$ cat src/rtl/decode_stage_pkg.sv
// decode_stage_pkg: opcodes, ALU encodings, field positions and ID/EX control bundle shared with execute
package decode_stage_pkg;
  localparam logic [3:0] OP_NOP = 4'h0, OP_ADD = 4'h1, OP_SUB = 4'h2, OP_AND = 4'h3, OP_OR = 4'h4;
  localparam logic [3:0] OP_ADDI = 4'h5, OP_LD = 4'h6, OP_ST = 4'h7, OP_BEQ = 4'h8, OP_JMP = 4'h9;
  localparam int OP_MSB = 15, RQ_MSB = 11, RS_MSB = 7;
  typedef enum logic [2:0] {ALU_ADD, ALU_SUB, ALU_AND, ALU_OR, ALU_PASS} alu_op_t;
  typedef struct packed {
    logic    jump_or_branch_high;
    logic    rqrd_or_imm;
    logic    rs_or_imm;
    alu_op_t alu_ctrl;
    logic    mem_rd;
    logic    mem_wr;
    logic    reg_wr;
    logic    illegal;
  } ctrl_t;
  function automatic ctrl_t decode(input logic [3:0] op);
    ctrl_t c;
    c = '0;
    case (op)
      OP_NOP: c.illegal = 1'b0;
      OP_ADD: begin c.alu_ctrl = ALU_ADD; c.reg_wr = 1'b1; end
      OP_SUB: begin c.alu_ctrl = ALU_SUB; c.reg_wr = 1'b1; end
      OP_AND: begin c.alu_ctrl = ALU_AND; c.reg_wr = 1'b1; end
      OP_OR: begin c.alu_ctrl = ALU_OR; c.reg_wr = 1'b1; end
      OP_ADDI: begin c.rs_or_imm = 1'b1; c.reg_wr = 1'b1; end
      OP_LD: begin c.rs_or_imm = 1'b1; c.mem_rd = 1'b1; c.reg_wr = 1'b1; end
      OP_ST: begin c.rs_or_imm = 1'b1; c.mem_wr = 1'b1; end
      OP_BEQ: begin c.alu_ctrl = ALU_SUB; c.jump_or_branch_high = 1'b1; end
      OP_JMP: begin c.alu_ctrl = ALU_PASS; c.jump_or_branch_high = 1'b1; c.rqrd_or_imm = 1'b1; c.rs_or_imm = 1'b1; end
      default: c.illegal = 1'b1;
    endcase
    return c;
  endfunction
endpackage

$ cat src/rtl/decode_stage_if.sv
// decode_stage_if: IF/ID, write-back and ID/EX signals of the decode stage
interface decode_stage_if #(parameter int PC_W = 16);
  logic [PC_W-1:0] pc_in;
  logic [15:0] instr_in;
  logic valid_in, flush, wb_en;
  logic [3:0] wb_addr;
  logic [31:0] wb_data;
  logic stall;
  logic [PC_W-1:0] pc_out;
  logic [15:0] instr_out;
  logic [31:0] rqrd_out, rs_out;
  logic valid_out, jump_or_branch_high, rqrd_or_imm, rs_or_imm;
  logic [2:0] alu_ctrl;
  logic mem_rd, mem_wr, reg_wr, illegal;
  modport master (
    output pc_in, instr_in, valid_in, flush, wb_en, wb_addr, wb_data,
    input stall, pc_out, instr_out, rqrd_out, rs_out, valid_out, jump_or_branch_high,
    input rqrd_or_imm, rs_or_imm, alu_ctrl, mem_rd, mem_wr, reg_wr, illegal
  );
  modport slave (
    input pc_in, instr_in, valid_in, flush, wb_en, wb_addr, wb_data,
    output stall, pc_out, instr_out, rqrd_out, rs_out, valid_out, jump_or_branch_high,
    output rqrd_or_imm, rs_or_imm, alu_ctrl, mem_rd, mem_wr, reg_wr, illegal
  );
endinterface

$ cat src/rtl/decode_stage_regfile.sv
// decode_stage_regfile: 2R1W register file, r0 hardwired to zero, write-through under DECODE_WB_BYPASS_EN
module decode_stage_regfile #(
  parameter int NREG = 16
) (
  input  logic        clk,
  input  logic        we,
  input  logic [3:0]  wa,
  input  logic [31:0] wd,
  input  logic [3:0]  ra,
  input  logic [3:0]  rb,
  output logic [31:0] rda,
  output logic [31:0] rdb
);
  logic [31:0] mem [NREG];
  // write port; r0 is never stored
  always_ff @(posedge clk) if (we && wa != 4'd0) mem[wa] <= wd;
`ifdef DECODE_WB_BYPASS_EN
  assign rda = ra == 4'd0 ? '0 : (we && wa == ra) ? wd : mem[ra];
  assign rdb = rb == 4'd0 ? '0 : (we && wa == rb) ? wd : mem[rb];
`else
  assign rda = ra == 4'd0 ? '0 : mem[ra];
  assign rdb = rb == 4'd0 ? '0 : mem[rb];
`endif
endmodule

$ cat src/rtl/decode_stage.sv
// decode_stage: register file, decode, load-use stall and ID/EX register (option DECODE_WB_BYPASS_EN)
module decode_stage
  import decode_stage_pkg::*;
#(
  parameter int PC_W = 16,
  parameter int NREG = 16
) (
  input logic clk,
  input logic rst,
  decode_stage_if.slave d
);
  logic [3:0] op, rq, rs, ex_rd;
  logic [31:0] rda, rdb, rq_q, rs_q;
  logic use_rq, use_rs, hazard, bubble, valid_q;
  ctrl_t c, ctrl_q;
  logic [PC_W-1:0] pc_q;
  logic [15:0] instr_q;
  decode_stage_regfile #(.NREG(NREG)) u_rf (
    .clk, .we(d.wb_en), .wa(d.wb_addr), .wd(d.wb_data), .ra(rq), .rb(rs), .rda, .rdb
  );
  assign op = d.instr_in[OP_MSB -: 4];
  assign rq = d.instr_in[RQ_MSB -: 4];
  assign rs = d.instr_in[RS_MSB -: 4];
  assign ex_rd = instr_q[RQ_MSB -: 4];
  // decode and load-use detection against the LD held in ID/EX
  always_comb begin
    c = decode(op);
    use_rq = op inside {[OP_ADD:OP_BEQ]};
    use_rs = use_rq && !c.rs_or_imm;
    hazard = d.valid_in && valid_q && ctrl_q.mem_rd && ex_rd != 4'd0 &&
             ((use_rq && rq == ex_rd) || (use_rs && rs == ex_rd));
    bubble = !d.valid_in || d.flush || hazard;
  end
  assign d.stall = hazard && !d.flush && !rst;
  // ID/EX register; bubbles zero the control bundle while data is still captured
  always_ff @(posedge clk) begin
    if (rst) begin
      pc_q <= '0;
      instr_q <= '0;
      rq_q <= '0;
      rs_q <= '0;
      valid_q <= 1'b0;
      ctrl_q <= '0;
    end else begin
      pc_q <= d.pc_in;
      instr_q <= d.instr_in;
      rq_q <= rda;
      rs_q <= rdb;
      valid_q <= !bubble;
      ctrl_q <= bubble ? '0 : c;
    end
  end
  assign d.pc_out = pc_q;
  assign d.instr_out = instr_q;
  assign d.rqrd_out = rq_q;
  assign d.rs_out = rs_q;
  assign d.valid_out = valid_q;
  assign d.jump_or_branch_high = ctrl_q.jump_or_branch_high;
  assign d.rqrd_or_imm = ctrl_q.rqrd_or_imm;
  assign d.rs_or_imm = ctrl_q.rs_or_imm;
  assign d.alu_ctrl = ctrl_q.alu_ctrl;
  assign d.mem_rd = ctrl_q.mem_rd;
  assign d.mem_wr = ctrl_q.mem_wr;
  assign d.reg_wr = ctrl_q.reg_wr;
  assign d.illegal = ctrl_q.illegal;
endmodule

$ cat src/flat_wrapper.sv
// flat-port wrapper written by rule: the top's interface ports become plain ports
module decode_stage_flat import decode_stage_pkg::*;
#(
  parameter int PC_W = 16,
  parameter int NREG = 16
)
  (clk, rst, d_pc_in, d_instr_in, d_valid_in, d_flush, d_wb_en, d_wb_addr, d_wb_data, d_stall, d_pc_out, d_instr_out, d_rqrd_out, d_rs_out, d_valid_out, d_jump_or_branch_high, d_rqrd_or_imm, d_rs_or_imm, d_alu_ctrl, d_mem_rd, d_mem_wr, d_reg_wr, d_illegal);
  decode_stage_if #(.PC_W(PC_W)) d_i ();
  input logic clk;
  input logic rst;
  input wire logic [$bits(d_i.pc_in)-1:0] d_pc_in;
  input wire logic [$bits(d_i.instr_in)-1:0] d_instr_in;
  input wire logic [$bits(d_i.valid_in)-1:0] d_valid_in;
  input wire logic [$bits(d_i.flush)-1:0] d_flush;
  input wire logic [$bits(d_i.wb_en)-1:0] d_wb_en;
  input wire logic [$bits(d_i.wb_addr)-1:0] d_wb_addr;
  input wire logic [$bits(d_i.wb_data)-1:0] d_wb_data;
  output wire logic [$bits(d_i.stall)-1:0] d_stall;
  output wire logic [$bits(d_i.pc_out)-1:0] d_pc_out;
  output wire logic [$bits(d_i.instr_out)-1:0] d_instr_out;
  output wire logic [$bits(d_i.rqrd_out)-1:0] d_rqrd_out;
  output wire logic [$bits(d_i.rs_out)-1:0] d_rs_out;
  output wire logic [$bits(d_i.valid_out)-1:0] d_valid_out;
  output wire logic [$bits(d_i.jump_or_branch_high)-1:0] d_jump_or_branch_high;
  output wire logic [$bits(d_i.rqrd_or_imm)-1:0] d_rqrd_or_imm;
  output wire logic [$bits(d_i.rs_or_imm)-1:0] d_rs_or_imm;
  output wire logic [$bits(d_i.alu_ctrl)-1:0] d_alu_ctrl;
  output wire logic [$bits(d_i.mem_rd)-1:0] d_mem_rd;
  output wire logic [$bits(d_i.mem_wr)-1:0] d_mem_wr;
  output wire logic [$bits(d_i.reg_wr)-1:0] d_reg_wr;
  output wire logic [$bits(d_i.illegal)-1:0] d_illegal;
  assign d_i.pc_in = d_pc_in;
  assign d_i.instr_in = d_instr_in;
  assign d_i.valid_in = d_valid_in;
  assign d_i.flush = d_flush;
  assign d_i.wb_en = d_wb_en;
  assign d_i.wb_addr = d_wb_addr;
  assign d_i.wb_data = d_wb_data;
  assign d_stall = d_i.stall;
  assign d_pc_out = d_i.pc_out;
  assign d_instr_out = d_i.instr_out;
  assign d_rqrd_out = d_i.rqrd_out;
  assign d_rs_out = d_i.rs_out;
  assign d_valid_out = d_i.valid_out;
  assign d_jump_or_branch_high = d_i.jump_or_branch_high;
  assign d_rqrd_or_imm = d_i.rqrd_or_imm;
  assign d_rs_or_imm = d_i.rs_or_imm;
  assign d_alu_ctrl = d_i.alu_ctrl;
  assign d_mem_rd = d_i.mem_rd;
  assign d_mem_wr = d_i.mem_wr;
  assign d_reg_wr = d_i.reg_wr;
  assign d_illegal = d_i.illegal;
  decode_stage #(.PC_W(PC_W), .NREG(NREG)) u_core (.clk(clk), .rst(rst), .d(d_i));
endmodule
$ cat config.mk
export PLATFORM = ihp-sg13g2
export DESIGN_NAME = decode_stage_flat
export DESIGN_NICKNAME = d
export VERILOG_FILES = /design/src/rtl/decode_stage_pkg.sv /design/src/rtl/decode_stage_if.sv /design/src/rtl/decode_stage_regfile.sv /design/src/rtl/decode_stage.sv /design/src/flat_wrapper.sv
export SDC_FILE = /design/constraint.sdc
export NUM_CORES = 1
export LEC_CHECK = 0
export ABC_AREA = 1
export BUFFER_PORTS_ARGS = -buffer_cell sg13g2_buf_2
export CELL_PAD_IN_SITES_DETAIL_PLACEMENT = 0
export CELL_PAD_IN_SITES_GLOBAL_PLACEMENT = 1
export CORE_ASPECT_RATIO = 0.75
export CORE_UTILIZATION = 24
export CTS_CLUSTER_DIAMETER = 60
export CTS_CLUSTER_SIZE = 7
export DETAILED_ROUTE_END_ITERATION = 16
export PLACE_DENSITY_LB_ADDON = 0.3
export REMOVE_ABC_BUFFERS = 1
export SYNTH_ARGS = -nofsm -noshare
export SYNTH_HDL_FRONTEND = slang
export SYNTH_HIERARCHICAL = 1
export SYNTH_SLANG_ARGS = --single-unit
export TNS_END_PERCENT = 5
$ cat constraint.sdc
create_clock -name clk -period 1.2 [get_ports clk]
set_input_delay 0 -clock clk [delete_from_list [all_inputs] [get_ports clk]]
set_output_delay 0 -clock clk [all_outputs]
set_load 0.05 [all_outputs]
$ cat ihp-sg13g2_excerpts/config.mk
# From ihp-sg13g2/config.mk (excerpt)
# A value set with ?= is a default, which the design's own settings replace.
export DONT_USE_CELLS += \
sg13g2_lgcp_1 \
sg13g2_sighold \
sg13g2_slgcp_1 \
sg13g2_dfrbp_2
export IO_PLACER_V ?= Metal2
export IO_PLACER_H ?= Metal3
export MIN_ROUTING_LAYER    ?= Metal2
export MAX_ROUTING_LAYER    ?= Metal5
$ cat ihp-sg13g2_excerpts/tech.lef
# From ihp-sg13g2/lef/sg13g2_tech.lef (excerpt)
LAYER Metal1
  TYPE ROUTING ;
  DIRECTION HORIZONTAL ;
  PITCH 0.42 ;
  WIDTH 0.16 ;
END Metal1
LAYER Metal2
  TYPE ROUTING ;
  DIRECTION VERTICAL ;
  PITCH 0.48 ;
  WIDTH 0.20 ;
END Metal2
LAYER Metal3
  TYPE ROUTING ;
  DIRECTION HORIZONTAL ;
  PITCH 0.42 ;
  WIDTH 0.20 ;
END Metal3
LAYER Metal4
  TYPE ROUTING ;
  DIRECTION VERTICAL ;
  PITCH 0.48 ;
  WIDTH 0.20 ;
END Metal4
LAYER Metal5
  TYPE ROUTING ;
  DIRECTION HORIZONTAL ;
  PITCH 0.42 ;
  WIDTH 0.20 ;
END Metal5
# From ihp-sg13g2/lef/sg13g2_stdcell.lef (excerpt)
SITE CoreSite
  CLASS CORE ;
  SIZE 0.48 BY 3.78 ;
END CoreSite
$ cat ihp-sg13g2_excerpts/setRC.tcl
# From ihp-sg13g2/setRC.tcl (excerpt)
# kohm/um and pF/um, for estimates until the routed wires are extracted.
set_layer_rc -layer Metal2 -resistance 2.53519E-03 -capacitance 1.69121E-04
set_layer_rc -layer Metal3 -resistance 1.54329E-03 -capacitance 1.82832E-04
set_layer_rc -layer Metal4 -resistance 6.31424E-04 -capacitance 1.66454E-04
set_layer_rc -layer Metal5 -resistance 6.84051E-04 -capacitance 8.57431E-05
set_wire_rc -signal -resistance 2.07259E-03 -capacitance 1.73072E-04
set_wire_rc -clock -resistance 2.48603E-03 -capacitance 1.44812E-04
$ cat ihp-sg13g2_excerpts/cells.lib
/* An excerpt, not the whole library; the values are those that the flow read. Cells: for some kinds
   of gate, the type with the most instances after synthesis of run 1. Some cells of the worst setup
   path after synthesis of run 1 are included. Some of that path's arcs have their delay table, with
   only the index points near the path's slews and loads. Where several tables fit an arc's edges,
   the slowest sets its delay; tables that set no delay on this path are left out. Everything else
   is left out. */
/* ihp-sg13g2/lib/sg13g2_stdcell_typ_1p20V_25C.lib */
library (sg13g2_stdcell_typ_1p20V_25C) {
  delay_model : table_lookup;
  capacitive_load_unit (1,pf);
  leakage_power_unit : "1pW";
  time_unit : "1ns";
  voltage_unit : "1V";
  input_threshold_pct_fall : 50;
  input_threshold_pct_rise : 50;
  nom_temperature : 25;
  nom_voltage : 1.2;
  output_threshold_pct_fall : 50;
  output_threshold_pct_rise : 50;
  slew_lower_threshold_pct_fall : 20;
  slew_lower_threshold_pct_rise : 20;
  slew_upper_threshold_pct_fall : 80;
  slew_upper_threshold_pct_rise : 80;
  operating_conditions (sg13g2_stdcell_typ_1p20V_25C) {
    process : 1;
    temperature : 25;
    voltage : 1.2;
  }
  lu_table_template (TIMING_DELAY_7x7ds1) {
    variable_1 : input_net_transition;
    variable_2 : total_output_net_capacitance;
  }
  cell (sg13g2_dfrbpq_1) {
    area : 48.9888;
    cell_leakage_power : 510.516;
    pin (Q) {
      direction : "output";
      function : "IQ";
      timing () {
        related_pin : "CLK";
        timing_sense : non_unate;
        timing_type : rising_edge;
        cell_rise (TIMING_DELAY_7x7ds1) {
          index_1 ("0.0186, 0.0966, 0.174");
          index_2 ("0.039, 0.0648");
          values ( \
            "0.264872, 0.336742", \
            "0.303134, 0.374646", \
            "0.328671, 0.400172" \
          );
        }
      }
    }
    pin (CLK) {
      direction : "input";
      capacitance : 0.00276968;
    }
    pin (D) {
      direction : "input";
      capacitance : 0.00141962;
    }
    pin (RESET_B) {
      direction : "input";
      capacitance : 0.00508666;
    }
    ff (IQ,IQN) {
      clear : "RESET_B'";
      clocked_on : "CLK";
      next_state : "D";
    }
  }
  cell (sg13g2_nand2_1) {
    area : 7.2576;
    cell_leakage_power : 81.2456;
    pin (Y) {
      direction : "output";
      function : "!(A*B)";
    }
    pin (A) {
      direction : "input";
      capacitance : 0.00288593;
    }
    pin (B) {
      direction : "input";
      capacitance : 0.00297812;
    }
  }
  cell (sg13g2_nand2_2) {
    area : 10.8864;
    pin (Y) {
      direction : "output";
      function : "!(A*B)";
      timing () {
        related_pin : "A";
        timing_sense : negative_unate;
        timing_type : combinational;
        cell_fall (TIMING_DELAY_7x7ds1) {
          index_1 ("0.0186, 0.0966");
          index_2 ("0.001, 0.0468");
          values ( \
            "0.027759, 0.128487", \
            "0.0486642, 0.169885" \
          );
        }
      }
    }
    pin (A) {
      direction : "input";
      capacitance : 0.00559162;
    }
    pin (B) {
      direction : "input";
      capacitance : 0.00571313;
    }
  }
  cell (sg13g2_nor2b_1) {
    area : 9.072;
    pin (Y) {
      direction : "output";
      function : "!(A+!B_N)";
      timing () {
        related_pin : "A";
        timing_sense : negative_unate;
        timing_type : combinational;
        cell_rise (TIMING_DELAY_7x7ds1) {
          index_1 ("0.0186, 0.0966, 0.174");
          index_2 ("0.039, 0.0648, 0.108");
          values ( \
            "0.258256, 0.406608, 0.655046", \
            "0.293643, 0.442558, 0.691437", \
            "0.328509, 0.477004, 0.725775" \
          );
        }
      }
    }
    pin (A) {
      direction : "input";
      capacitance : 0.00292348;
    }
    pin (B_N) {
      direction : "input";
      capacitance : 0.00226593;
    }
  }
  cell (sg13g2_o21ai_1) {
    area : 9.072;
    cell_leakage_power : 126.64;
    pin (Y) {
      direction : "output";
      function : "!((A1+A2)*B1)";
    }
    pin (A1) {
      direction : "input";
      capacitance : 0.00337155;
    }
    pin (A2) {
      direction : "input";
      capacitance : 0.0033406;
    }
    pin (B1) {
      direction : "input";
      capacitance : 0.00320963;
    }
  }
  cell (sg13g2_xnor2_1) {
    area : 14.5152;
    pin (Y) {
      direction : "output";
      function : "!(A^B)";
      timing () {
        related_pin : "B";
        timing_sense : positive_unate;
        timing_type : combinational;
        when : "A";
        cell_rise (TIMING_DELAY_7x7ds1) {
          index_1 ("0.0966, 0.174, 0.3294, 0.6408");
          index_2 ("0.001, 0.0234");
          values ( \
            "0.100331, 0.168662", \
            "0.121679, 0.190904", \
            "0.151833, 0.223555", \
            "0.193827, 0.272249" \
          );
        }
      }
    }
    pin (A) {
      direction : "input";
      capacitance : 0.00562179;
    }
    pin (B) {
      direction : "input";
      capacitance : 0.00508831;
    }
  }
}
After elaboration in Yosys (flattened, before gate mapping)
Memory sizes are Yosys's and may differ from the RTL's. A register that Yosys moved wholly into a read port is not among the register bits.
Cells that the tools add are included.
{"block": "totals", "reg_bits": 43, "latchBits": 0, "ramBits": 512, "romBits": 0, "in_bits": 73, "output_inout_bits": 108, "word_cells": 67, "memories": 1}
{"memory": "u_core.u_rf.mem", "depth": 16, "word_bits": 32, "rd": 2, "rd_clocked_by_memory_dff": 2, "wr": 1, "line_no": "decode_stage_regfile.sv:14", "text": "logic [31:0] mem [NREG];"}
{"block": "op_classes", "addsub": 0, "mul": 0, "div": 0, "order_cmp": 2, "n_eq_ne": 11, "n_shift": 0, "n_mux": 10, "n_bitwise": 0, "n_reduce_logical": 32}
{"cell": "equality test 4 x 3 -> 1 bit, second input constant", "n": 4}
{"cell": "zero test 4 bit", "n": 3}
{"cell": "case mux 3 bit (4 select lines)", "n": 1}
{"cell": "logical AND 1 bit", "n": 11}
{"cell": "OR reduction 10 bit", "n": 1}
{"cell": "OR reduction 2 bit", "n": 5}
{"cell": "two-way mux 1 bit", "n": 9}
{"cell": "equality test 4 x 2 -> 1 bit, second input constant", "n": 2}
{"cell": "equality test 4 bit", "n": 2}
{"cell": "equality test 4 bit, second input constant", "n": 2}
{"cell": "nonzero test 4 bit", "n": 2}
{"cell": "OR reduction 6 bit", "n": 1}
{"cell": "zero test 1 bit", "n": 5}
{"cell": "equality test 4 x 1 -> 1 bit, second input constant", "n": 1}
{"cell": "greater-or-equal comparator 4 x 1 -> 1 bit, second input constant", "n": 1}
{"cell": "<= comparator 4 bit, second input constant", "n": 1}
{"cell": "OR reduction 4 bit", "n": 1}
{"cell": "logical OR 1 bit", "n": 3}

Depth between registers and ports, before layout
Gate-level depths: netlist of run 1.
{"block": "logic_depth", "ltp_word": 10, "ltp_mapped": 12, "depth_no_buf": 9}

By module
Netlist of run 1, hierarchy kept.
{"module": "decode_stage_regfile", "n_inst": 1, "cells_each": 4030, "area_each_um2": 52510.6, "seq_area_each_um2": 23514.6}
{"module": "decode_stage", "n_inst": 1, "cells_each": 283, "area_each_um2": 6800.4, "seq_area_each_um2": 5241.8}

Worst setup path after synthesis of run 1
OpenSTA, ideal clock, no wires.
{"block": "synth_path", "path_type": "register -> output", "start": "register u_core.instr_q[8] (netlist: u_core/d.instr_out[8])", "end": "output d_stall", "t_arrival_ns": 1.099, "required_time_ns": 1.200, "setup_slack_ns": 0.101, "stages_incl_launch_ff": 8, "path_buffers": 0, "path_cell_list": "dfrbpq_1 -> xnor2_1 -> nand2_1 -> nor2_1 -> nand2_1 -> nand2_2 -> nand2_2 -> nor2b_1"}
{"block": "synth_between", "elab_chain_len": 6, "elab_cells_between_ends": 10}
{"element": "from (decl)", "line_no": "decode_stage.sv:17", "text": "logic [15:0] instr_q;"}
{"element": "from (signal assigned)", "line_no": "decode_stage.sv:46", "text": "instr_q <= d.instr_in;"}
{"element": "equality test 4 bit", "line_no": "decode_stage.sv:31", "text": "((use_rq && rq == ex_rd) || (use_rs && rs == ex_rd));"}
{"element": "logical AND 1 bit", "line_no": "decode_stage.sv:31"}
{"element": "logical OR 1 bit", "line_no": "decode_stage.sv:31"}
{"element": "logical AND 1 bit *", "line_no": "decode_stage.sv:30", "text": "hazard = d.valid_in && valid_q && ctrl_q.mem_rd && ex_rd != 4'd0 &&"}
{"element": "logical AND 1 bit * (2 in series)", "line_no": "decode_stage.sv:34", "text": "assign d.stall = hazard && !d.flush && !rst;"}
{"element": "to (decl)", "line_no": "flat_wrapper.sv:18", "text": "output wire logic [$bits(d_i.stall)-1:0] d_stall;"}
Mark *: on every way between the ends. The rest lies on a longest branch, timed or not.

Worst setup path in the final report of run 1
{"block": "layout_path", "start": "register u_core.instr_q[9] (netlist: u_core/d.instr_out[9])", "end": "output d_stall"}
The elaborated chain is that of the path after synthesis.

Use of the excerpt's cells after synthesis of run 1
{"cell": "nand2_1", "n": 1293, "area_um2": 9384.1}
{"cell": "dfrbpq_1", "n": 587, "area_um2": 28756.4}
{"cell": "o21ai_1", "n": 542, "area_um2": 4917.0}
{"cell": "nor2b_1", "n": 156, "area_um2": 1415.2}
{"cell": "nand2_2", "n": 24, "area_um2": 261.3}
{"cell": "xnor2_1", "n": 6, "area_um2": 87.1}
{"cell": "other types (21)", "n": 1705, "area_um2": 14489.8}
{"cell": "total", "n": 4313, "area_um2": 59310.9}

Worst setup path after synthesis of run 1, arc by arc
OpenSTA, ideal clock, no wires.
{"block": "synth_path_start", "path_type": "register -> output", "launch_clk_at_ns": 0.0000}
{"cell": "dfrbpq_1", "pins": "CLK -> Q", "edges": "rise -> rise", "input_slew_ns": 0.0000, "load_cap_pF": 0.0638, "cell_delay_ns": 0.3248}
{"cell": "xnor2_1", "pins": "B -> Y", "edges": "rise -> rise", "input_slew_ns": 0.2649, "load_cap_pF": 0.0031, "cell_delay_ns": 0.1459}
{"cell": "nand2_1", "pins": "B -> Y", "edges": "rise -> fall", "input_slew_ns": 0.0958, "load_cap_pF": 0.0031, "cell_delay_ns": 0.0692}
{"cell": "nor2_1", "pins": "A -> Y", "edges": "fall -> rise", "input_slew_ns": 0.0443, "load_cap_pF": 0.0029, "cell_delay_ns": 0.0612}
{"cell": "nand2_1", "pins": "A -> Y", "edges": "rise -> fall", "input_slew_ns": 0.0477, "load_cap_pF": 0.0055, "cell_delay_ns": 0.0589}
{"cell": "nand2_2", "pins": "A -> Y", "edges": "fall -> rise", "input_slew_ns": 0.0484, "load_cap_pF": 0.0057, "cell_delay_ns": 0.0352}
{"cell": "nand2_2", "pins": "A -> Y", "edges": "rise -> fall", "input_slew_ns": 0.0360, "load_cap_pF": 0.0140, "cell_delay_ns": 0.0624}
{"cell": "nor2b_1", "pins": "A -> Y", "edges": "fall -> rise", "input_slew_ns": 0.0626, "load_cap_pF": 0.0500, "cell_delay_ns": 0.3416}
{"block": "synth_capture", "t_arrival_ns": 1.0993, "required_time_ns": 1.2000, "setup_slack_ns": 0.1007}

==> results of run 1 <==
cells by family after synthesis:
logic type | after synthesis | synth area share (%)
AO/OA/AOI/OAI | 790 | 12.09
XOR/XNOR | 8 | 0.1958
buffers and inverters | 649 | 8.923
flip-flops | 587 | 48.48
other | 2 | 0.02447
AND/OR/NAND/NOR | 2277 | 30.28
report_power, final:
group	internal [uW]	switching, uW	total, uW
logic	3490	4830	8320
clock network	17100	7710	24800
registers	31000	1500	32500
total	51600	14000	65600
how the worst min path moves through the flow:
stage	from	endpoint	slack [ns]	cells after the start
floorplan	rst	u_core/d.instr_out[0]	0.05	1
global placement	d_pc_in[7]	u_core/d.pc_out[7]	0.15	2
detailed placement	d_pc_in[7]	u_core/d.pc_out[7]	0.15	2
CTS	d_instr_in[11]	u_core/d.instr_out[11]	0.001	3
global route	d_pc_in[11]	u_core/d.pc_out[11]	0.002	3
finish	d_instr_in[11]	u_core/d.instr_out[11]	0.06	3
cell type report:
| type | count | area (sq um) | share of cell area [%] |
|---|---|---|---|
| timing repair buffer | 913 | 11080 | 14.25 |
| tie | 587 | 4260 | 5.478 |
| sequential | 587 | 28760 | 36.98 |
| clock buffer | 147 | 6363 | 8.182 |
| clock inverter | 42 | 295.7 | 0.3803 |
| inverter | 314 | 1742 | 2.240 |
| multi-input combinational | 3075 | 25260 | 32.48 |
state kept, by name, indices dropped and copies added (netlist names), 3 cells and up:
register            cells
u_core/d.rs_out        32
u_core/d.alu_ctrl       3
u_core/d.instr_out     16
u_core/u_rf/mem       480
u_core/d.pc_out        16
u_core/d.rqrd_out      32
per-stage QoR:
stage	hold slack [ns]	cells	power (uW)
6_report	0.05829	5665	65630
3_3_place_gp	0.1532	5402	40790
2_1_floorplan	0.05278	4563	37190
4_1_cts	0.001094	5664	65930
5_1_grt	0.001922	5665	68150
3_5_place_dp	0.1534	5403	40870
per-layer routing:
layer / up-vias / routed length (microns)
Metal1: 16210 / -
Metal2: 13670 / 78910
Metal3: 300 / 95600
Metal4: 2 / 1838
Metal5: - / 37
worst register-to-register path, stage delays in order, from the launching register on:
cell	delay (ns)
dfrbpq_1	0.19
buf_1	0.13
nor2_1	0.08
nand2_1	0.06
nand2b_1	0.05
nor3_2	0.04
nand2_2	0.04
buf_1	0.10
nand3_1	0.12
nor2b_1	0.09
repair_timing:
item | in CTS | in global routing
pin swaps | 4 | 0
setup endpoints to repair | 1 | 3
hold buffers | 72 | 1
endpoints found under the hold margin | 266 | 1
cloned | 0 | 0
gates resized for setup | 8 | 3
setup buffers | 1 | 0
cells in the mapped netlist (all sizes together):
| master | n | area, sq um |
|---|---|---|
| nand2 | 1317 | 9645 |
| dfrbpq | 587 | 28760 |
| o21ai | 542 | 4917 |
| nand3 | 340 | 3084 |
| buf | 335 | 3551 |
| inv | 314 | 1742 |
| nor2 | 284 | 2152 |
| a21oi | 248 | 2255 |
| nand2b | 170 | 1542 |
| nor2b | 157 | 1428 |
| nor3 | 7 | 85.28 |
| xnor2 | 6 | 87.09 |
| tiehi | 2 | 14.52 |
| xor2 | 2 | 29.03 |
| and2 | 1 | 9.072 |
| nand3b | 1 | 12.70 |
==> metrics.txt, run 1 <==
status complete, but fails checks; failing checks fanout limit, setup timing; vias in the first global route about 32,000; worst setup path start u_core/d.instr_out[9]; Worst R2R Start u_core/d.instr_out[9]; GRT Metal4 Usage less than 1%; global routing's busiest layer Metal3; global route overflow 0; htree depth 4; clk sinks a little under 600; Die Area approximately 0.28 sq mm; worst setup path class reg2out; Routed WL between 150,000 and 200,000 microns; GPL Wtd Cong roughly 0.47; antenna-violating nets left 0; Worst path max stage delay about 0.20 ns; n_diodes 0; Final Hold Viols 0; Slew @ Worst Pin approximately 0.31 ns; Starting Density 24.21%; Root Buffer buf_16; Worst setup SP type flop; clk_skew just under 0.02 ns; hold crit path type in2reg; mean area per synthesized cell about 14 sq um; # port buffers 180; pin count of the biggest net entering global routing 17; grt Metal2 use between 15 and 20%; HPWL after DPL roughly 140,000 microns; Netlist Area Pre-Place between 0.05 and 0.06 sq mm; Leak about 11 uW; Power Density around 840 mW/mm^2; max-fanout violation count 1; YS warnings 6; cells along the critical path buf_1, nor2_1, nand2_1, nand2b_1, nor3_2, nand2_2, nor2b_2, buf_8; Remaining DRCs 0; CTS tree done; Critical Path RT ~1.2 ns; largest fanout on the critical path 3; max cap viols 0; Levels on crit path 8; register area share after synthesis 48.48%; Setup crit end kind output port; worst slack, placed -0.2154 ns; utilization after layout approximately a third; Slowest-stage cell, CP dfrbpq_1; Post-Synthesis Cells approximately 4,300; Die W between 600 and 700 microns; # Taps 0; Tcrit/Tclk final 100.6%; I/O Pins between 150 and 200; drt wl/cell a little over 30 microns; largest delay contributor family on the critical path simple AND/OR/NAND/NOR gates; Via Count about 30,000; Max rail drop VDD 0.02217 V; fill count ~16,000; setup violators final 1; worst skew pair latency 0.38 ns; TritonRoute pass-1 iters 5; first-pass GRT wire length 253,600 microns; worst reg2reg endpoint u_core/d.mem_wr; Worst Setup EP d_stall; RSZ-0062 raised after global routing yes; #FFs+latches synth 587; std cell rows roughly 110; Die Ht between 400 and 500 microns; post-route worst setup slack -0.006966 ns; core area between 0.2 and 0.25 sq mm; FF-to-FF setup slack between 0.15 and 0.2 ns; setup TNS -0.006966 ns; final net count roughly 5,700; Max Freq 828.5 MHz; initial antenna violation count 0; CP arrival between 1 and 1.5 ns; commonest non-fill, non-tap cell in the layout nand2_1; Slew Limit Fails 0; Rel. slew slack between 80 and 90%; number of buffers created by CTS 121; Min Clock Period, post-route about 1.2 ns; most frequent cells in the layout nand2_1 (1,293), tiehi (587), dfrbpq_1 (585); DR iter-0 viols between 1,000 and 1,500; share of cells above drive strength 1 14.02%; clock tree buffer depth 3; post-route cell area 0.07777 sq mm; Via density 5.328; reg2reg path depth 9; Worst-path clk slew ~0.020 ns; Metal3 Track Usage GR 15.96%; GRT Total Usage about 8.0%; critical path buffer and inverter count 2; placed cell area about 0.070 sq mm; P&R area growth vs syn 31.11%; Netlist cell types 27
(Power assumes the default switching activity.)
==> inputs of run 2 (changes only) <==
--- a/config.mk
+++ b/config.mk
@@ -10,11 +10,11 @@
 export CELL_PAD_IN_SITES_DETAIL_PLACEMENT = 0
 export CELL_PAD_IN_SITES_GLOBAL_PLACEMENT = 1
 export CORE_ASPECT_RATIO = 0.75
-export CORE_UTILIZATION = 24
+export CORE_UTILIZATION = 48
 export CTS_CLUSTER_DIAMETER = 60
 export CTS_CLUSTER_SIZE = 7
 export DETAILED_ROUTE_END_ITERATION = 16
-export PLACE_DENSITY_LB_ADDON = 0.3
+export PLACE_DENSITY = 0.86
 export REMOVE_ABC_BUFFERS = 1
 export SYNTH_ARGS = -nofsm -noshare
 export SYNTH_HDL_FRONTEND = slang
==> run 2 against run 1 <==
  * The flow finishes with violations (fanout limit)
  * Global-route usage rose by 4.3 points
  * Fmax increased by 4.0%
  * Via count is 1.4% higher
  * Non-clock buffer count is 65 lower
  * Final area fell by 3.9%
  * Core utilization grew 29 points
  * Register-to-register slack better by 0.03 ns
  * Die area fell by 47%
  * Clock skew fell by 0.0024 ns
  * Cell count fell by 2.1%
==> metrics.txt, run 2 (same netlist as run 1, synthesis figures left out) <==
P_int 48,610 uW (was 51,570 uW); vias in the first global route 30,640 (was 31,850); Starting Density 48.36% (was 24.21%); Critical Path RT 1.20 ns (about the same); hold crit path type in2reg (unchanged); Rel. slew slack 87.29% (was 87.75%); status complete, but fails checks (unchanged); Power Density 820.4 mW/mm^2 (was 843.9 mW/mm^2); Setup crit end kind output port (unchanged); antenna-violating nets left 0 (unchanged); setup TNS 0 ns (was -0.006966 ns); CTS tree done (unchanged); n_diodes 0 (unchanged); Sw Ratio 20.71% (was 21.40%); Remaining DRCs 0 (unchanged); Multi-input gate area 0.02526 sq mm (unchanged); WL Metal2 71,090 microns (was 78,910 microns); fill count 6,621 (was 16,470); # Taps 0 (unchanged); share of cells above drive strength 1 12.03% (was 14.02%); Final Hold Viols 0 (unchanged); # port buffers 180 (unchanged); global routing's busiest layer Metal2 (was Metal3); placed cell area 0.06816 sq mm (was 0.06989 sq mm); Biggest register u_core/u_rf/mem (unchanged); Worst-path clk slew 0.02 ns (about the same); clk_skew 0.01713 ns (was 0.01951 ns); clock tree buffer depth 3 (unchanged); max reg flops 480 (unchanged); Via density 5.521 (was 5.328); P_sw 12,700 uW (was 14,040 uW); most frequent cells in the layout nand2_1 (1,293), tiehi (587), dfrbpq_1 (583) (was nand2_1 (1,293), tiehi (587), dfrbpq_1 (585)); GRT Total Usage 12.32% (was 7.978%); Reg area 0.02876 sq mm (about the same); Tcrit/Tclk final 96.74% (was 100.6%); Die Ht 339.4 microns (was 465.5 microns); post-route worst setup slack 0.03913 ns (was -0.006966 ns); std cell rows 80 (was 113); Max rail drop VDD 0.07075 V (was 0.02217 V); post-route cell area 0.07473 sq mm (was 0.07777 sq mm); initial antenna violation count 0 (unchanged); reg2reg path depth 9 (unchanged); pin count of the biggest net entering global routing 17 (unchanged); commonest non-fill, non-tap cell in the layout nand2_1 (unchanged); WL Metal3 69,020 microns (was 95,600 microns); largest fanout on the critical path 6 (was 3); GPL Wtd Cong 0.4718 (was 0.4704); Routed WL 145,100 microns (was 176,400 microns); Slew @ Worst Pin 0.3187 ns (was 0.3072 ns); max-fanout violation count 1 (unchanged); final net count 5,594 (was 5,672); max cap viols 0 (unchanged); Metal4 routed WL 4821 microns (was 1838 microns); Worst Setup EP d_stall (unchanged); sequential share of power 53.0% (was 49.6%); TritonRoute pass-1 iters 7 (was 5); worst setup path class in2out (was reg2out); failing checks fanout limit (was fanout limit, setup timing); setup violators final 0 (was 1); first-pass GRT wire length 216,800 microns (was 253,600 microns); clock share of power 34.1% (was 37.8%); Logic pwr share 12.9% (was 12.7%); core area 0.1227 sq mm (was 0.2450 sq mm); htree depth 4 (unchanged); HPWL after DPL 111,800 microns (was 138,500 microns); CP arrival 1.16 ns (was 1.21 ns); grt Metal2 use 28.13% (was 15.77%); global route overflow 0 (unchanged); Leak 3.454 uW (was 10.89 uW); Worst R2R Start u_core/d.instr_out[10] (was u_core/d.instr_out[9]); Hold Slack 0.06152 ns (was 0.05829 ns); Worst setup SP type primary input (was flop); clk sinks 587 (unchanged); worst setup path start d_instr_in[7] (was u_core/d.instr_out[9]); GRT Metal4 Usage 0.2059% (was 0.02754%); Root Buffer buf_16 (unchanged); I/O Pins 181 (unchanged); worst slack, placed -0.2316 ns (was -0.2154 ns); worst skew pair latency 0.35 ns (was 0.38 ns); Slew Limit Fails 0 (unchanged); P&R area growth vs syn 26.00% (was 31.11%); number of buffers created by CTS 108 (was 121); worst reg2reg endpoint u_core/d.rs_or_imm (was u_core/d.mem_wr); Die W 440.9 microns (was 609.0 microns); Metal3 Track Usage GR 21.49% (was 15.96%); Max Freq 861.4 MHz (was 828.5 MHz); Min Clock Period, post-route 1.161 ns (was 1.207 ns); Via Count 30,610 (was 30,180); drt wl/cell 26.17 microns (was 31.14 microns); FF-to-FF setup slack 0.20 ns (was 0.17 ns); RSZ-0062 raised after global routing yes (unchanged); Die Area 0.1497 sq mm (was 0.2835 sq mm); DR iter-0 viols 1,608 (was 1,153)
run 2: worst max-delay path, cell delays in order:
cell	delay (ns)
dlygate4sd3_1	0.35
buf_2	0.11
buf_8	0.11
xnor2_1	0.09
nand2_1	0.08
nor2_2	0.08
nand2_1	0.07
nand2_2	0.04
nand2_2	0.06
nor2b_2	0.07
buf_8	0.10
run 2: layer usage:
metal / up-vias / share of wire [%]
Metal1: 16000 / -
Metal2: 13900 / 49
Metal3: 705 / 48
Metal4: 6 / 3.3
Metal5: - / 0.087
run 2: power by group through the flow:
stage          logic (uW)  clock network (uW)  registers, uW
3_5_place_dp         7620                   0          32600
2_1_floorplan        4690                   0          32500
4_1_cts              7810               21000          32500
6_report             7920               20900          32500
3_3_place_gp         7480                   0          32600
5_1_grt              8840               21700          32700
run 2: how the worst min path moves through the flow:
stage	slack, ns	end	start	depth (start not counted)
global route	0.00009	u_core/d.instr_out[8]	d_instr_in[8]	3
CTS	0.0009	u_core/d.instr_out[8]	d_instr_in[8]	3
finish	0.06	u_core/d.instr_out[8]	d_instr_in[8]	3
global placement	0.15	u_core/d.instr_out[1]	d_instr_in[1]	2
floorplan	0.05	u_core/d.instr_out[0]	rst	1
detailed placement	0.16	u_core/d.pc_out[14]	d_pc_in[14]	2
run 2: area by class of cell:
type	count	area share, %
Clock inverter	12	0.1117
Clock buffer	121	7.170
Inverter	314	2.331
Multi-Input combinational cell	3075	33.80
Tie cell	587	5.701
Sequential cell	587	38.49
Timing Repair Buffer	848	12.39
run 2: through the flow:
step                power [uW]  util, %  cells
floorplan                37190        -   4563
global placement         40050    55.57   5341
detailed placement       40250    55.57   5342
CTS                      61310    60.91   5543
global route             63330    60.93   5544
finish                   61310    60.93   5544
run 2: repair_timing:
| item | in CTS | in global routing |
|---|---|---|
| hold buffers | 60 | 1 |
| resized for setup | 9 | 1 |
| endpoints found under the hold margin | 248 | 1 |
| setup buffers | 8 | 0 |
| setup endpoints to repair | 1 | 2 |
| pin swaps | 4 | 2 |
==> inputs of run 3 (changes only) <==
--- a/config.mk
+++ b/config.mk
@@ -10,12 +10,12 @@
 export CELL_PAD_IN_SITES_DETAIL_PLACEMENT = 0
 export CELL_PAD_IN_SITES_GLOBAL_PLACEMENT = 1
 export CORE_ASPECT_RATIO = 0.75
-export CORE_UTILIZATION = 48
+export CORE_UTILIZATION = 49
+export CTS_BUF_LIST = sg13g2_buf_8
 export CTS_CLUSTER_DIAMETER = 60
 export CTS_CLUSTER_SIZE = 7
 export DETAILED_ROUTE_END_ITERATION = 16
-export PLACE_DENSITY = 0.86
-export REMOVE_ABC_BUFFERS = 1
+export PLACE_DENSITY = 0.87
 export SYNTH_ARGS = -nofsm -noshare
 export SYNTH_HDL_FRONTEND = slang
 export SYNTH_HIERARCHICAL = 1
==> run 3 against run 2 <==
  * The run ends with fanout limit, setup timing unresolved
  * Highest routed layer unchanged
  * Die area shrank 1.9%
  * Largest power group unchanged
  * Non-clock buffer count up 44
  * Critical path type is now reg2out
  * Final area decreased by 2.6%
  * Clock power shrank 40%
  * Worst hold slack better by 0.0014 ns
  * Via count increased by 2.5%
==> metrics.txt, run 3 (same netlist as run 1, synthesis figures left out) <==
Max Freq 818.2 MHz (was 861.4 MHz); antenna-violating nets left 0 (unchanged); std cell rows 79 (was 80); # port buffers 180 (unchanged); Metal4 routed WL 6095 microns (was 4821 microns); Power Density 732.1 mW/mm^2 (was 820.4 mW/mm^2); worst min-delay path startpoint d_wb_data[21] (was d_instr_in[8]); Hold Slack 0.06289 ns (was 0.06152 ns); RSZ-0062 raised after global routing yes (unchanged); Worst path max stage delay 0.22 ns (was 0.35 ns); number of buffers created by CTS 106 (was 108); Worst-path clk slew 0.03 ns (was 0.02 ns); clk_skew 0.01083 ns (was 0.01713 ns); Biggest register u_core/u_rf/mem (unchanged); Tcrit/Tclk final 101.8% (was 96.74%); GRT Total Usage 13.45% (was 12.32%); status complete, but fails checks (unchanged); CP arrival 1.22 ns (was 1.16 ns); worst skew pair latency 0.39 ns (was 0.35 ns); Hold Path Sink u_core/u_rf/mem[4][21] (was u_core/d.instr_out[8]); core area 0.1198 sq mm (was 0.1227 sq mm); global route overflow 0 (unchanged); vias in the first global route 31,150 (was 30,640); worst setup path class reg2out (was in2out); cells along the critical path buf_1, xnor2_1, nand3_1, nand2_2, nand2_2, nor2b_2, buf_8 (was dlygate4sd3_1, buf_2, buf_8, xnor2_1, nand2_1, nor2_2, nand2_1, nand2_2, nand2_2, nor2b_2, buf_8); Remaining DRCs 0 (unchanged); HPWL after DPL 119,300 microns (was 111,800 microns); Root Buffer buf_8 (was buf_16); DR iter-0 viols 1,716 (was 1,608); max cap viols 0 (unchanged); setup violators final 1 (was 0); clk sinks 587 (unchanged); first-pass GRT wire length 227,700 microns (was 216,800 microns); initial antenna violation count 0 (unchanged); htree depth 4 (unchanged); commonest non-fill, non-tap cell in the layout nand2_1 (unchanged); post-route worst setup slack -0.02215 ns (was 0.03913 ns); Die Ht 336.3 microns (was 339.4 microns); Critical Path RT 1.20 ns (about the same); Worst R2R Start u_core/d.instr_out[9] (was u_core/d.instr_out[10]); Via Count 31,370 (was 30,610); Routed WL 154,300 microns (was 145,100 microns); Leak 3.318 uW (was 3.454 uW); Slowest-stage cell, CP dfrbpq_2 (was dlygate4sd3_1); GPL Wtd Cong 0.4728 (was 0.4718); setup TNS -0.02215 ns (was 0 ns); Max rail drop VDD 0.03301 V (was 0.07075 V); failing checks fanout limit, setup timing (was fanout limit); worst slack, placed -0.2884 ns (was -0.2316 ns); Tot Pwr 53,270 uW (was 61,310 uW); pin count of the biggest net entering global routing 17 (unchanged); Setup crit end kind output port (unchanged); Die Area 0.1469 sq mm (was 0.1497 sq mm); FF-to-FF setup slack 0.14 ns (was 0.20 ns); Rel. slew slack 86.96% (was 87.29%); n_diodes 0 (unchanged); final net count 5,636 (was 5,594); WL Metal2 73,990 microns (was 71,090 microns); Final Hold Viols 0 (unchanged); WL Metal3 73,960 microns (was 69,020 microns); CP dominant cell by count nand2_2; TritonRoute pass-1 iters 5 (was 7); drt wl/cell 27.63 microns (was 26.17 microns); Die W 436.7 microns (was 440.9 microns); worst reg2reg endpoint u_core/d.mem_rd (was u_core/d.rs_or_imm); hold crit path type in2reg (unchanged); P&R area growth vs syn 22.67% (was 26.00%); clock tree buffer depth 3 (unchanged); Via density 5.617 (was 5.521); Slew Limit Fails 0 (unchanged); max-fanout violation count 1 (unchanged); max reg flops 480 (unchanged); Hold Path Depth 3 (unchanged); Starting Density 49.50% (was 48.36%); largest fanout on the critical path 4 (was 6); Slew @ Worst Pin 0.3269 ns (was 0.3187 ns); reg2reg path depth 8 (was 9); CTS tree done (unchanged); Worst setup SP type flop (was primary input); I/O Pins 181 (unchanged); share of cells above drive strength 1 12.07% (was 12.03%); Min Clock Period, post-route 1.222 ns (was 1.161 ns); most frequent cells in the layout nand2_1 (1,291), tiehi (587), dfrbpq_1 (583) (was nand2_1 (1,293), tiehi (587), dfrbpq_1 (583)); # Taps 0 (unchanged)
==> run 3: changes by cell type in the layout (fill, tap and decap cells not counted), sizes merged <==
cell	change
buf	+27
dlygate4sd3	+11
inv	+3
==> run 3: how the worst max path moves through the flow <==
stage / from / end / slack [ns] / cells after the start
floorplan: u_core/d.instr_out[8] / d_stall / 0.10 / 7
global route: u_core/d.instr_out[9] / d_stall / -0.17 / 7
detailed placement: d_instr_in[10] / u_core/d.rqrd_out[12] / -0.29 / 10
finish: u_core/d.instr_out[9] / d_stall / -0.02 / 7
CTS: u_core/d.instr_out[9] / d_stall / -0.02 / 8
global placement: d_instr_in[10] / u_core/d.rqrd_out[12] / -0.30 / 10
==> run 3: repair_timing <==
item	in CTS	in global routing
endpoints found under the hold margin	244	1
pin swaps	0	1
resized for setup	9	1
hold buffers	70	2
gates cloned	0	0
endpoints found under the setup margin	1	5
setup buffers	3	2
==> run 3: power by group <==
| group | switching [uW] | total (uW) | internal (uW) |
|---|---|---|---|
| clock | 5480 | 12600 | 7090 |
| combinational | 4830 | 8180 | 3360 |
| sequential | 1530 | 32500 | 31000 |
| total | 11800 | 53300 | 41400 |
==> run 3: layout make-up <==
type,instances,area (sq um)
inverters,314,1742
repair buffers,892,9908
fillers,6636,47070
multi-input cells,3075,25260
flip-flops and latches,587,28760
tie cells,587,4260
clock inverters,15,108.9
clock buffers,115,2713
==> run 3: metal layers <==
layer	part of all wire, %	up-vias	global-route usage (%)
Metal3	48	889	23.69
Metal5	0.16	-	0.01855
Metal2	48	14380	30.33
Metal1	-	16080	-
Metal4	4.0	19	0.3057
==> run 3: worst max-delay path: cells and delay by family (launching register included) <==
kind | cells | cell delay, ns
and+or+nand+nor | 4 | 0.32
DFF | 1 | 0.22
buffers and inverters | 2 | 0.20
xor gates and xnor gates | 1 | 0.10
==> run 3: stage by stage <==
stage / instance area, sq um / utilization (%) / cells
after floorplan: 63560 / - / 4898
after global placement: 68670 / 57.31 / 5376
after detailed placement: 68690 / 57.32 / 5378
after CTS: 72710 / 60.67 / 5581
after global routing: 72760 / 60.72 / 5585
final: 72760 / 60.72 / 5585
